==> src/rtl/ser_pkg.sv <==
// Shared types and line levels for the serial transmit scheduler.
package ser_pkg;

    typedef enum logic [1:0] {IDLE, START, DATA, STOP} state_t;

    localparam int   FRAME_BITS = 8;
    localparam logic START_LVL  = 1'b0;
    localparam logic IDLE_LVL   = 1'b1;

endpackage

==> src/rtl/ser_tx_sched_rr_arb.sv <==
// Combinational round-robin pick: first set request above ptr, else the
// lowest set request overall, which is the wrap-around continuation.
module rr_arb #(
    parameter int N = 4
) (
    input  logic [N-1:0]         req,
    input  logic [$clog2(N)-1:0] ptr,
    output logic [N-1:0]         onehot,
    output logic [$clog2(N)-1:0] idx,
    output logic                 any_req
);

    localparam int IW = $clog2(N);

    logic          hi_found;
    logic          lo_found;
    logic [IW-1:0] hi_idx;
    logic [IW-1:0] lo_idx;

    always_comb begin
        hi_found = 1'b0;
        lo_found = 1'b0;
        hi_idx   = '0;
        lo_idx   = '0;
        for (int i = 0; i < N; i++) begin
            if (req[i] && !lo_found) begin
                lo_found = 1'b1;
                lo_idx   = IW'(i);
            end
            if (req[i] && (i > int'(ptr)) && !hi_found) begin
                hi_found = 1'b1;
                hi_idx   = IW'(i);
            end
        end
        any_req = |req;
        idx     = hi_found ? hi_idx : lo_idx;
        onehot  = any_req ? (N'(1) << idx) : '0;
    end

endmodule

==> src/rtl/ser_tx_sched.sv <==
// Round-robin scheduler that serializes one granted byte per frame:
// start bit, 8 data bits MSB-first, then GAP_BITS high stop bits.
module ser_tx_sched
    import ser_pkg::*;
#(
    parameter int N_REQ    = 4,
    parameter int GAP_BITS = 1
) (
    input  logic                     clk,
    input  logic                     rst_n,
    input  logic [N_REQ-1:0]         req,
    input  logic [8*N_REQ-1:0]       data,
    output logic [N_REQ-1:0]         gnt,
    output logic                     out,
    output logic                     busy,
    output logic [$clog2(N_REQ)-1:0] cur_id
);

    localparam int IW = $clog2(N_REQ);
    localparam int CW = ($clog2(GAP_BITS + 1) > 3) ? $clog2(GAP_BITS + 1) : 3;

    state_t                  state, state_nxt;
    logic [CW-1:0]           cnt, cnt_nxt;
    logic [FRAME_BITS-1:0]   shreg, shreg_nxt;
    logic [IW-1:0]           ptr, ptr_nxt;
    logic [IW-1:0]           cur_id_nxt;
    logic [N_REQ-1:0]        gnt_nxt;
    logic                    out_nxt;
    logic                    busy_nxt;
    logic                    arb;

    logic [N_REQ-1:0]        win_onehot;
    logic [IW-1:0]           win_idx;
    logic                    any_req;
    logic [FRAME_BITS-1:0]   win_byte;
    logic [FRAME_BITS-1:0]   bytes [N_REQ];

    for (genvar g = 0; g < N_REQ; g++) begin : g_unpack
        assign bytes[g] = data[FRAME_BITS*g +: FRAME_BITS];
    end

    rr_arb #(.N(N_REQ)) u_arb (
        .req     (req),
        .ptr     (ptr),
        .onehot  (win_onehot),
        .idx     (win_idx),
        .any_req (any_req)
    );

    always_comb begin
        win_byte = '0;
        for (int i = 0; i < N_REQ; i++) begin
            if (win_idx == IW'(i)) win_byte = bytes[i];
        end
    end

    always_ff @(posedge clk or negedge rst_n) begin
        if (!rst_n) begin
            state  <= IDLE;
            cnt    <= '0;
            shreg  <= '0;
            ptr    <= IW'(N_REQ - 1);
            gnt    <= '0;
            out    <= IDLE_LVL;
            busy   <= 1'b0;
            cur_id <= '0;
        end else begin
            state  <= state_nxt;
            cnt    <= cnt_nxt;
            shreg  <= shreg_nxt;
            ptr    <= ptr_nxt;
            gnt    <= gnt_nxt;
            out    <= out_nxt;
            busy   <= busy_nxt;
            cur_id <= cur_id_nxt;
        end
    end

    always_comb begin
        state_nxt  = state;
        cnt_nxt    = cnt;
        shreg_nxt  = shreg;
        ptr_nxt    = ptr;
        gnt_nxt    = '0;
        out_nxt    = out;
        busy_nxt   = busy;
        cur_id_nxt = cur_id;
        arb        = 1'b0;

        case (state)
            IDLE: begin
                out_nxt  = IDLE_LVL;
                busy_nxt = 1'b0;
                arb      = 1'b1;
            end
            START: begin
                out_nxt   = shreg[FRAME_BITS-1];
                state_nxt = DATA;
                cnt_nxt   = '0;
            end
            DATA: begin
                shreg_nxt = {shreg[FRAME_BITS-2:0], 1'b0};
                out_nxt   = shreg[FRAME_BITS-2];
                cnt_nxt   = cnt + CW'(1);
                if (cnt == CW'(FRAME_BITS - 1)) begin
                    out_nxt   = IDLE_LVL;
                    state_nxt = STOP;
                    cnt_nxt   = '0;
                end
            end
            STOP: begin
                out_nxt = IDLE_LVL;
                cnt_nxt = cnt + CW'(1);
                if (cnt == CW'(GAP_BITS - 1)) begin
                    arb       = 1'b1;
                    state_nxt = IDLE;
                    busy_nxt  = 1'b0;
                    cnt_nxt   = '0;
                end
            end
            default: state_nxt = IDLE;
        endcase

        // A win at the last stop edge chains straight into the next start bit.
        if (arb && any_req) begin
            shreg_nxt  = win_byte;
            gnt_nxt    = win_onehot;
            cur_id_nxt = win_idx;
            ptr_nxt    = win_idx;
            out_nxt    = START_LVL;
            busy_nxt   = 1'b1;
            state_nxt  = START;
            cnt_nxt    = '0;
        end
    end

endmodule

==> config.mk <==
export PLATFORM = asap7
export DESIGN_NAME = ser_tx_sched
export DESIGN_NICKNAME = d
export VERILOG_FILES = /design/src/rtl/ser_pkg.sv /design/src/rtl/ser_tx_sched_rr_arb.sv /design/src/rtl/ser_tx_sched.sv
export SDC_FILE = /design/constraint.sdc
export NUM_CORES = 1
export LEC_CHECK = 0
export ABC_AREA = 1
export BUFFER_PORTS_ARGS = -buffer_cell BUFx4_ASAP7_75t_R
export CAP_MARGIN = 30
export CELL_PAD_IN_SITES_DETAIL_PLACEMENT = 0
export CELL_PAD_IN_SITES_GLOBAL_PLACEMENT = 1
export CORE_MARGIN = 2
export CORE_UTILIZATION = 43
export CORNER = TC
export CTS_BUF_LIST = BUFx2_ASAP7_75t_R
export DETAILED_ROUTE_END_ITERATION = 8
export GPL_TIMING_DRIVEN = 0
export PLACE_DENSITY_LB_ADDON = 0.08
export SKIP_LAST_GASP = 1
export SLEW_MARGIN = 10
export SYNTH_ARGS = -nofsm -noshare
export SYNTH_HDL_FRONTEND = slang
export SYNTH_SLANG_ARGS = --single-unit
==> constraint.sdc <==
# times in ps, capacitances in fF
create_clock -name clk -period 360 [get_ports clk]
set_input_delay 54 -clock clk [delete_from_list [all_inputs] [get_ports clk]]
set_output_delay 54 -clock clk [all_outputs]
set_load 5 [all_outputs]
Word-level counts from Yosys, hierarchy flattened:

Cells that the tools add are included.

* input port bits: 38
* output and inout bits: 8
* register bits: 23
* word-level logic and storage cells: 83

* multiplexer cells: 37
* add/sub/neg operators: 1
* shifts and indexed selects: 1
* equality and inequality tests: 9
* reductions and logical operators: 24
* order comparisons: 3

Operator list (count)
* 2-to-1 mux 8 bit: 6
* 2-to-1 mux 2 bit: 8
* 2-to-1 mux 1 bit: 13
* logical AND 1 bit: 9
* 2-to-1 mux 3 bit: 3
* one-hot mux 3 bit (3 select lines): 1
* equality test 2 bit, second input constant: 4
* 2-to-1 mux 4 bit: 2
* inequality test 3 bit, second input constant: 2
* one-hot mux 2 bit (3 select lines): 1
* zero test 1 bit: 5
* equality test 2 x 1 -> 1 bit, second input constant: 2
* greater-than comparator 2 bit, first input constant: 2
* zero test 2 bit: 2
* one-hot mux 1 bit (2 select lines): 2
* nonzero test 4 bit: 1
* OR reduction 4 bit: 1
* left shift 1 x 2 -> 4 bit, first input constant: 1
* adder 3 x 1 -> 3 bit, second input constant: 1
* equality test 3 bit, second input constant: 1
* zero test 3 bit: 1
* one-hot mux 1 bit (3 select lines): 1
* AND reduction 3 bit: 1
* nonzero test 3 bit: 1
* 4 further kinds: 4

Depth between registers and ports, before layout:

Gate-level depths: netlist of run 1.

* depth in word-level cells: 17
* depth in mapped cells: 10
* mapped depth without buffers: 9

Cells and area by module:

From an unflattened synthesis of run 1, not the netlist that was laid out.

* cell total of the unflattened synthesis: 208
* area total of the unflattened synthesis: 25.690 um2

Modules (own cells, without submodules)
* ser_tx_sched: sequential area each 8.719 um2, cells an instance 179, times used 1, area an instance 22.934 um2
* rr_arb: sequential area each 0.000 um2, cells an instance 29, times used 1, area an instance 2.756 um2

Worst setup path after synthesis of run 1:

Ideal clock, no wire load.

* path type: register to register
* start point: register cnt[0]
* end point: register shreg[3]
* clock period less this slack: 276.8 ps
* path slack: 83.2 ps
* buffers on the path: 1
* setup time: 21.1 ps
* arrival: 255.8 ps
* stages on the path, launching flop included: 8
* data required time: 338.9 ps
* cells stage by stage: DFFASRHQNx1 -> AND2x4 -> AND3x2 -> OAI21x1 -> NOR2x2 -> BUFx6f -> OR3x1 -> NAND2x2

* word-level cells in the longest chain between the ends: 5
* elaborated cells on any way between the ends: 6
* classes of those cells: mux (3); reduce/logical (3)

Ends and longest elaborated chain
* start: declaration: line ser_tx_sched.sv:23 `logic [CW-1:0] cnt, cnt_nxt;`
* start signal: assignment: line ser_tx_sched.sv:69 `cnt <= cnt_nxt;`
* zero test 3 bit *: line ser_tx_sched.sv:114 `if (cnt == CW'(GAP_BITS - 1)) begin`
* 2-to-1 mux 1 bit *: line ser_tx_sched.sv:114
* one-hot mux 1 bit (2 select lines) *: line ser_tx_sched.sv:90 `case (state)`
* logical AND 1 bit *: line ser_tx_sched.sv:125 `if (arb && any_req) begin`
* 2-to-1 mux 8 bit or nonzero test 2 bit (tied branches)
* end signal: assignment: line ser_tx_sched.sv:70 `shreg <= shreg_nxt;`
* end: declaration: line ser_tx_sched.sv:24 `logic [FRAME_BITS-1:0] shreg, shreg_nxt;`

Every way passes the cells marked *; elsewhere a longest branch is shown, timed or not.
A chain may end at the register's enable or synchronous reset.

Worst setup path in the final report of run 1:

* start point: register ptr[1]
* end point: register shreg[2]

* word-level cells in the longest chain between the ends: 16
* elaborated cells on any way between the ends: 26
* classes of those cells: order compare (3); eq/ne (3); mux (12); reduce/logical (8)

Ends and longest elaborated chain
* start: declaration: line ser_tx_sched.sv:25 `logic [IW-1:0] ptr, ptr_nxt;`
* start signal: assignment: line ser_tx_sched.sv:62 `ptr <= IW'(N_REQ - 1);`
* start signal: assignment: line ser_tx_sched.sv:71 `ptr <= ptr_nxt;`
* greater-than comparator 1 x 2 -> 1 bit: line ser_tx_sched_rr_arb.sv:30 `if (req[i] && (i > int'(ptr)) && !hi_found) begin`
* logical AND 1 bit: line ser_tx_sched_rr_arb.sv:30
* 2-to-1 mux 1 bit: line ser_tx_sched_rr_arb.sv:30
* zero test 1 bit: line ser_tx_sched_rr_arb.sv:30
* logical AND 1 bit: line ser_tx_sched_rr_arb.sv:30
* 2-to-1 mux 1 bit: line ser_tx_sched_rr_arb.sv:30
* zero test 1 bit: line ser_tx_sched_rr_arb.sv:30
* logical AND 1 bit: line ser_tx_sched_rr_arb.sv:30
* 2-to-1 mux 2 bit or 2-to-1 mux 1 bit (tied branches): line ser_tx_sched_rr_arb.sv:30
* 2-to-1 mux 2 bit *: line ser_tx_sched_rr_arb.sv:36 `idx = hi_found ? hi_idx : lo_idx;`
* zero test 2 bit: line ser_tx_sched.sv:53 `if (win_idx == IW'(i)) win_byte = bytes[i];`
* 2-to-1 mux 8 bit (3 in a row): line ser_tx_sched.sv:53
* 2-to-1 mux 8 bit *: line ser_tx_sched.sv:53
* 2-to-1 mux 8 bit *: line ser_tx_sched.sv:125

Marked as above.

==> out/results.txt, run 1 <==
PwrDens - 18300 nW/um2
Synth Warn # - 1
largest net degree at the start of global routing - 24
Hold-fix buffers, CTS - 0
Sequential Power Share - 0.259
Max Fclk - 3330 MHz
gpl congestion - 0.540
Syn Inst Count - 187
Final Skew - 4.29 ps
switching share of power - 0.475
grt ovf - 0
Bufs on Longest Clock Path - 2
post_cts resized - 0
Synth Register Bits - 23
max_slew headroom - 0.649
status - finished clean
IO Count - 46
H-tree Lvls - 1
DRT iter0 DRCs - 4
row count - 27
Via density - 5.58
# setup viols final - 0
Min-Delay Path Class - input pin to asynchronous set/reset pin
dpl hpwl - 393 um
core area - 54.7 um2
top cell type by total area after synthesis - DFFASRHQNx1
DP Cell Count - 308
largest stage delay on the critical path - 82 ps
fin. max-slew vios - 0
clk root buf - BUFx2
antenna viol nets, final - 0
Area contributors post-synth - DFFASRHQNx1 35%, OAI21x1 12%, NAND3x1 7.8%
CP Capture Type - register
Max IR drop VDD - 0.00458 V
RSZ-0062 raised after global routing - false
CP Buf/Inv Count - 1
CP Launch Type - register
CTS tree - built
CTS Buf Count - 3
share of synthesized cell area in full adder, half adder and majority cells - 0
M4 Wirelength - 48 um
slowest library cell on the worst path - DFFASRHQNx1
vias in the first global route - 1681
Internal Power - 0.000307 W
Worst Max-Slew Pin Slew - 112 ps
most frequent CP cell - OAI21x1
post-route minimum period - 300 ps
sequential area share after synthesis - 0.355
Routed WL - 461 um
per-cell routed wire length - 1.48 um
crit path DAT - 332 ps
CP required - 392 ps
Die ar. - 134 um2
DR WL M3 - 201 um
Area Overhead vs Synth - 30.1%
CTS clock-pin slew for the worst setup and hold paths - 40 ps
post-synth cell types - 28
Pleak - 21.6 nW
worst skew pair latency - 48 ps
port bufs - 45
area share of the largest cell type after synthesis - 0.355
cell-by-cell trace of the critical path - NAND2x1 -> INVx1 -> OAI21x1 -> NAND2x2 -> OAI21x1 -> NOR3x1 -> OAI21x1
Layout Cells excl Fill - 312
Max Cap Viol - 0
kind of critical path - register to register
DRT M2 WL - 178 um
largest family of logic cells by synthesized area - simple AND/OR/NAND/NOR gates
simple-gate share of the synthesized area - 0.295
die width - 11.6 um
final hold viol count - 0
global-route wire length before repair - 776 um
mean area per synthesized cell - 0.131 um2
setup bufs post-CTS - 0
Initial Util - 0.449
vias after detailed routing - 1741
share of power burned in combinational logic - 0.686
Final #Nets - 297
DRT Pass-1 Iters - 2
DRC - 0
Tcrit/Tclk final - 0.834
Post-Syn Area - 24.6 um2
P_sw - 0.000278 W
total negative slack - 0 ps
GRT Total Usage - 0.0430
clock sink count - 23
Clock power frac - 0.055
die height - 11.6 um
kind of cell adding the most delay to the critical path - compound AO/OA/AOI/OAI gates
complex-gate fraction of the synthesized area - 0.236
crit-path max FO - 10
share of cells above drive strength 1 - 0.287
# diodes - 0
xor-xnor portion of the synthesized cell area - 0
[cells in the mapped netlist, drive strengths merged]
cell type  number
AO21           11
AND2            6
DFFASRHQN      23
OAI21          25
NAND3          12
AND3            9
OA211           1
OA31            1
BUF             5
NOR3            4
TIEHI           1
NOR2            9
NAND2          22
AOI21           5
OA21            3
INV            41
AO32            1
OAI22           2
OR3             4
AOI22           2
[cell type report]
cell class	instances	area, um2
Tap cell	54	1.57
Sequential cell	23	8.72
Clock buffer	3	0.219
Multi-Input combinational cell	117	13.0
Fill cell	331	22.7
Timing Repair Buffer	45	4.59
Inverter	41	1.92
Buffer	5	0.846
Clock inverter	1	0.0583
Tie cell	23	1.01
[power groups by stage]
stage / Sequential [W] / Clock, W / Combinational (W)
after floorplan: 0.000152 / 0 / 0.000344
after global placement: 0.000155 / 0 / 0.000403
after detailed placement: 0.000155 / 0 / 0.000406
after CTS: 0.000152 / 0.0000327 / 0.000406
after global routing: 0.000154 / 0.0000351 / 0.000424
final: 0.000152 / 0.0000321 / 0.000402
[flip-flops by register name (all words and copies together) (netlist names)]
signal,cells
cnt,3
shreg,8
busy,1
state,2
gnt,4
cur_id,2
ptr,2
out,1
[layout by cell type, fill, tap and decap left out, drive strengths merged]
master	synthesis	final
AOI21	5	5
NAND3	12	12
AO21	11	11
NAND2	22	22
AO32	1	1
AND2	6	6
OR3	4	4
OAI22	2	2
NOR3	4	4
NOR2	9	9
DFFASRHQN	23	23
TIEHI	1	23
AND3	9	9
OAI21	25	25
OA31	1	1
OA211	1	1
AOI22	2	2
OA21	3	3
BUF	5	53
INV	41	42
[routing by layer]
metal / track usage / vias up / part of all wire
M1: - / 720 / -
M2: 0.0888 / 921 / 0.39
M3: 0.0775 / 76 / 0.44
M4: 0.0236 / 24 / 0.10
M5: 0.0224 / 0 / 0.069
M6: 0 / 0 / 0
M7: 0 / - / 0
[path summary, 6_finish.rpt]
kind,to,start,cells past startpoint,slack (ps)
worst max-delay path,shreg[2]$_DFFE_PN0P_,ptr[1]$_DFFE_PN1P_,7,60
worst min-delay path,gnt[2]$_DFF_PN0_,rst_n,1,5
worst max register to register,shreg[2]$_DFFE_PN0P_,ptr[1]$_DFFE_PN1P_,7,60
worst min register to register,shreg[0]$_DFFE_PN0P_,shreg[0]$_DFFE_PN0P_,1,53
max in group asynchronous,ptr[0]$_DFFE_PN1P_,rst_n,1,311
min in group clk,shreg[0]$_DFFE_PN0P_,data[8],5,41
[per-stage QoR]
step                area (um2)  hold WS, ps  utilization  power (W)  worst slack [ps]
floorplan                 25.5         27.3            -   0.000495              83.2
global placement          31.7         55.7        0.580   0.000558              62.4
detailed placement        31.7         55.9        0.580   0.000560              61.3
CTS                       32.0         6.28        0.585   0.000590              57.0
global route              32.0         3.00        0.585   0.000614              44.8
finish                    32.0         4.57        0.585   0.000586              59.7
[logic make-up after synthesis]
group                  after synthesis
AND/OR/NAND/NOR                     66
flip-flops                          23
buffers and inverters               46
other                                1
AO/OA/AOI/OAI                       51
Note: power is estimated with default switching activity, not from simulation.
==> run 2: changes to the inputs <==
==> constraint.sdc (replaced) <==
# times in ps, capacitances in fF
create_clock -name clk -period 310 [get_ports clk]
set_input_delay 46.5 -clock clk [delete_from_list [all_inputs] [get_ports clk]]
set_output_delay 46.5 -clock clk [all_outputs]
set_load 5 [all_outputs]
==> run 2 against run 1 <==
Against the previous run:
- register-to-register slack worse by 48 ps
- wire length up 1.1%
- sequential power up 16%
- critical path depth up 1
- die area unchanged
- power up 18%
- non-clock buffer count up 5
- cell area up 1.5%
- final cell count up 1.6%
- critical path type unchanged
- largest cell class unchanged
==> out/results.txt, run 2 (synthesized netlist as in run 1, its figures left out) <==
Max Cap Viol - 0
# setup viols final - 0
die height - 11.6 um
share of cells above drive strength 1 - 0.300
fin. max-slew vios - 0
kind of critical path - register to register
Via density - 5.54
CTS clock-pin slew for the worst setup and hold paths - 41 ps
share of power burned in combinational logic - 0.691
antenna viol nets, final - 0
Worst Max-Slew Pin Slew - 98.9 ps
source of the worst register-to-register timing path - ptr[1]$_DFFE_PN1P_
total negative slack - 0 ps
grt ovf - 0
Max IR drop VDD - 0.00549 V
Regs by FF count - shreg x8, gnt x4, cnt x3
Initial Util - 0.449
vias in the first global route - 1687
crit path DAT - 330 ps
PwrDens - 21300 nW/um2
worst skew pair latency - 48 ps
Die ar. - 134 um2
Clock power frac - 0.054
Min-Delay Path Class - input pin to asynchronous set/reset pin
row count - 27
P_sw - 0.000326 W
area post-placement - 31.7 um2
Reg2Reg Depth - 8
Pleak - 22.2 nW
GRT Total Usage - 0.0431
most flop-heavy register - shreg
clock sink count - 23
max reg flops - 8
most common cell after layout, fill and taps aside - BUFx4
Layout Cells excl Fill - 317
commonest non-fill, non-tap cells in the layout - 45 x BUFx4, 37 x INVx1, 25 x OAI21x1
post-route minimum period - 298 ps
final instance area - 32.5 um2
final hold viol count - 0
RSZ-0062 raised after global routing - false
RR Endpoint - shreg[7]$_DFFE_PN0P_
core area - 54.7 um2
H-tree Lvls - 1
DRC - 0
post_cts resized - 0
DRT iter0 DRCs - 3
CP Launch Type - register
DRT Pass-1 Iters - 2
dpl hpwl - 393 um
vias after detailed routing - 1757
CP Capture Type - register
die width - 11.6 um
final core utilization - 0.593
Bufs on Longest Clock Path - 2
# diodes - 0
Setup crit end - shreg[7]$_DFFE_PN0P_
clk root buf - BUFx2
status - finished clean
CTS tree - built
Internal Power - 0.000367 W
Final Skew - 4.64 ps
Routed WL - 466 um
switching share of power - 0.470
r2r setup slk - 12 ps
Total Power - 0.000693 W
crit-path max FO - 10
CTS Buf Count - 3
largest net degree at the start of global routing - 24
Area Overhead vs Synth - 32.1%
DP Cell Count - 308
Max Fclk - 3360 MHz
IO Count - 46
Sequential Power Share - 0.255
per-cell routed wire length - 1.47 um
Final #Nets - 302
max_slew headroom - 0.691
CP required - 342 ps
gpl congestion - 0.540
port bufs - 45
CP Launch Point - ptr[1]$_DFFE_PN1P_
Tcrit/Tclk final - 0.961
global-route wire length before repair - 779 um
==> run 2: how the worst min path moves through the flow <==
stage	startpoint	endpoint	slack, ps	cells past startpoint
2_1_floorplan	rst_n	out$_DFF_PN1_	20	0
3_3_place_gp	shreg[0]$_DFFE_PN0P_	shreg[0]$_DFFE_PN0P_	56	1
3_5_place_dp	shreg[0]$_DFFE_PN0P_	shreg[0]$_DFFE_PN0P_	56	1
4_1_cts	rst_n	gnt[2]$_DFF_PN0_	14	2
5_1_grt	rst_n	gnt[2]$_DFF_PN0_	12	2
6_report	rst_n	gnt[2]$_DFF_PN0_	12	2
==> run 2: critical path: stages, from the launching register on <==
cell,delay (ps)
DFFASRHQNx1,80
AND3x1,44
INVx1,21
AOI21x1,17
BUFx6f,27
NAND2x1,32
OAI22x1,27
NOR2x1,17
OAI21x1,13
==> run 2: layer usage <==
| metal | wire length, um | GRT usage | vias to the layer above |
|---|---|---|---|
| M5 | 32 | 0.0224 | 0 |
| M6 | 0 | 0 | 0 |
| M4 | 51 | 0.0236 | 24 |
| M1 | - | - | 730 |
| M7 | 0 | 0 | - |
| M2 | 178 | 0.0888 | 918 |
| M3 | 204 | 0.0780 | 85 |
==> run 2: power groups by stage <==
| stage | Sequential, W | Clock, W | Combinational (W) |
|---|---|---|---|
| after global placement | 0.000179 | 0 | 0.000469 |
| final | 0.000176 | 0.0000374 | 0.000479 |
| after floorplan | 0.000176 | 0 | 0.000399 |
| after detailed placement | 0.000179 | 0 | 0.000471 |
| after CTS | 0.000177 | 0.0000380 | 0.000471 |
| after global routing | 0.000179 | 0.0000407 | 0.000505 |
==> run 2: what timing repair did <==
| item | 4_1_cts | 5_1_grt |
|---|---|---|
| endpoints found under the setup margin | 0 | 3 |
| hold buffers | 1 | 0 |
| endpoints found under the hold margin | 8 | 0 |
| setup buffers | 0 | 4 |
==> run 2: stage by stage <==
stage	setup slack, ps	hold WS [ps]
floorplan	33.2	19.8
global placement	12.4	55.7
detailed placement	11.3	55.9
CTS	7.04	14.3
global route	0.277	11.6
finish	12.0	12.2
==> run 2: final cells by class <==
class | instances | area, um2
Inverter | 41 | 1.92
Buffer | 5 | 0.846
Multi-Input combinational cell | 117 | 13.0
Tie cell | 23 | 1.01
Tap cell | 54 | 1.57
Timing Repair Buffer | 50 | 5.07
Sequential cell | 23 | 8.72
Fill cell | 330 | 22.2
Clock inverter | 1 | 0.0583
Clock buffer | 3 | 0.219
==> run 3: changes to the inputs <==
--- a/config.mk
+++ b/config.mk
@@ -5,7 +5,6 @@
 export SDC_FILE = /design/constraint.sdc
 export NUM_CORES = 1
 export LEC_CHECK = 0
-export ABC_AREA = 1
 export BUFFER_PORTS_ARGS = -buffer_cell BUFx4_ASAP7_75t_R
 export CAP_MARGIN = 30
 export CELL_PAD_IN_SITES_DETAIL_PLACEMENT = 0
==> run 3 against run 2 <==
Against the previous run:
- via count is 3.1% lower
- combinational power is 30% lower
- final cell count is 11% lower
==> out/results.txt, run 3 <==
async set or reset register ratio after synthesis - 1.00
cell-by-cell trace of the critical path - INVx1 -> AO21x1 -> OA211x2 -> NOR2x1 -> AOI22x1 -> OA21x2
Initial Util - 0.457
most flop-heavy register - shreg
area share of the largest cell type after synthesis - 0.403
Synth Register Bits - 23
M2 Use GR - 0.103
die width - 11.1 um
Primary FF master, synth - DFFASRHQNx1
port bufs - 45
mean area per synthesized cell - 0.136 um2
CP Depth - 6
Pleak - 21.2 nW
CTS Buf Count - 3
largest net degree at the start of global routing - 24
source of the worst register-to-register timing path - state[1]$_DFFE_PN0P_
max reg flops - 8
Regs by FF count - shreg x8, gnt x4, cnt x3
core area - 47.4 um2
H-tree Lvls - 1
most frequent cell after synthesis - DFFASRHQNx1
Synth Warn # - 1
Area Overhead vs Synth - 34.7%
kind of cell adding the most delay to the critical path - compound AO/OA/AOI/OAI gates
die height - 11.1 um
# setup viols final - 0
DRT Pass-1 Iters - 2
dpl hpwl - 417 um
final instance area - 29.2 um2
Final #Nets - 271
RSZ-0062 raised after global routing - false
gpl congestion - 0.535
vias in the first global route - 1683
antenna viol nets, final - 0
Post-synth top cells - 23 x DFFASRHQNx1, 20 x AO21x1, 19 x AND2x2, 17 x INVx1, 11 x AND3x1
PwrDens - 18400 nW/um2
crit path DAT - 323 ps
largest stage delay on the critical path - 79 ps
global-route wire length before repair - 815 um
DP Cell Count - 276
status - finished clean
CTS tree - built
P_sw - 0.000223 W
Area contributors post-synth - DFFASRHQNx1 40%, AO21x1 8.1%, AND2x2 7.7%
CP required - 343 ps
area post-placement - 28.7 um2
per-cell routed wire length - 1.75 um
Layout fillers - 294
Syn Inst Count - 159
grt M3 use - 0.0929
RR Endpoint - shreg[1]$_DFFE_PN0P_
IO Count - 46
Worst Max-Slew Pin Slew - 72.6 ps
switching share of power - 0.417
DRC - 0
sequential area share after synthesis - 0.403
clk root buf - BUFx2
Reg2Reg Depth - 6
Sequential Power Share - 0.305
max_slew headroom - 0.773
row count - 25
gr busiest metal - M2
Max Cap Viol - 0
share of cells above drive strength 1 - 0.414
kind of critical path - register to register
Max IR drop VDD - 0.00300 V
total negative slack - 0 ps
Final Skew - 5.53 ps
worst skew pair latency - 49 ps
Layout Cells excl Fill - 282
Clock power frac - 0.073
commonest non-fill, non-tap cells in the layout - 45 x BUFx4, 23 x DFFASRHQNx1, 23 x TIEHIx1
Die ar. - 123 um2
# diodes - 0
Via density - 6.04
Tcrit/Tclk final - 0.935
Max Fclk - 3450 MHz
DRT iter0 DRCs - 10
most common cell after layout, fill and taps aside - BUFx4
CP Capture Type - register
Routed WL - 494 um
crit-path max FO - 9
r2r setup slk - 20 ps
Setup crit end - shreg[1]$_DFFE_PN0P_
CP Buf/Inv Count - 1
Min-Delay Path Class - input pin to asynchronous set/reset pin
CP Launch Point - state[1]$_DFFE_PN0P_
Internal Power - 0.000313 W
slowest library cell on the worst path - DFFASRHQNx1
CP Launch Type - register
grt ovf - 0
top cell type by total area after synthesis - DFFASRHQNx1
M4 Usage GRT - 0.0336
post-route minimum period - 290 ps
worst hold margin - 15.0 ps
post-synth cell types - 27
final hold viol count - 0
Bufs on Longest Clock Path - 2
fin. max-slew vios - 0
GRT Total Usage - 0.0505
share of power burned in combinational logic - 0.622
clock sink count - 23
Post-Syn Area - 21.7 um2
CTS clock-pin slew for the worst setup and hold paths - 39 ps
vias after detailed routing - 1702
run 3: cells by family (layout without fill, tap and decap cells):
logic type / Yosys count / after routing / synth area share
AOI/OAI and AO/OA: 62 / 62 / 0.329
and+or+nand+nor: 49 / 49 / 0.203
buffers and inverters: 24 / 75 / 0.0626
DFF: 23 / 23 / 0.403
other: 1 / 23 / 0.00202
run 3: area by class of cell:
type                    instances  area, um2  area share
plain buffers                   7      0.612      0.0210
clock buffers                   4      0.292     0.00999
inverters                      17      0.744      0.0255
multi-input cells             111       11.5       0.395
flip-flops and latches         23       8.72       0.299
well taps                      50       1.46      0.0500
tie cells                      23       1.01      0.0345
repair buffers                 47       4.81       0.165
run 3: per-layer routing:
layer | wire (um) | part of all wire | up-vias
M5 | 17 | 0.034 | 0
M4 | 71 | 0.14 | 18
M6 | 0 | 0 | 0
M7 | 0 | 0 | -
M3 | 216 | 0.44 | 102
M2 | 188 | 0.38 | 905
M1 | - | - | 677
run 3: metrics by stage:
stage	utilization	setup slack, ps	power [W]
after detailed placement	0.605	5.58	0.000497
after global routing	0.616	12.2	0.000559
after global placement	0.605	8.02	0.000493
after CTS	0.613	2.85	0.000534
final	0.616	20.1	0.000536
after floorplan	-	33.7	0.000435
run 3: power groups by stage:
stage	sequential [W]	combinational, W	clock [W]
2_1_floorplan	0.000162	0.000273	0
3_3_place_gp	0.000166	0.000327	0
3_5_place_dp	0.000167	0.000330	0
4_1_cts	0.000163	0.000331	0.0000396
5_1_grt	0.000166	0.000352	0.0000417
6_report	0.000163	0.000333	0.0000389
run 3: repair_timing:
action / 4_1_cts / 5_1_grt
gates resized for setup: 0 / 0
pin swaps: 1 / 1
setup buffers: 0 / 1
hold buffers: 1 / 0
endpoints found under the hold margin: 1 / 0
setup endpoints to repair: 2 / 6
run 3: worst register-to-register path: cells and delay by family (launching register included):
| kind | cells | stage delay [ps] |
|---|---|---|
| AO/OA/AOI/OAI | 4 | 116 |
| buffers and inverters | 1 | 46 |
| flip-flops | 1 | 79 |
| AND/OR/NAND/NOR | 1 | 34 |
run 3: worst min-delay path by stage:
| stage | start | to | slack [ps] | cells after the start |
|---|---|---|---|---|
| 2_1_floorplan | rst_n | out$_DFF_PN1_ | 20 | 0 |
| 3_3_place_gp | cur_id[1]$_DFFE_PN0P_ | cur_id[1]$_DFFE_PN0P_ | 58 | 1 |
| 3_5_place_dp | cur_id[0]$_DFFE_PN0P_ | cur_id[0]$_DFFE_PN0P_ | 58 | 1 |
| 4_1_cts | rst_n | state[1]$_DFFE_PN0P_ | 15 | 2 |
| 5_1_grt | rst_n | gnt[1]$_DFF_PN0_ | 14 | 2 |
| 6_report | rst_n | gnt[1]$_DFF_PN0_ | 15 | 2 |
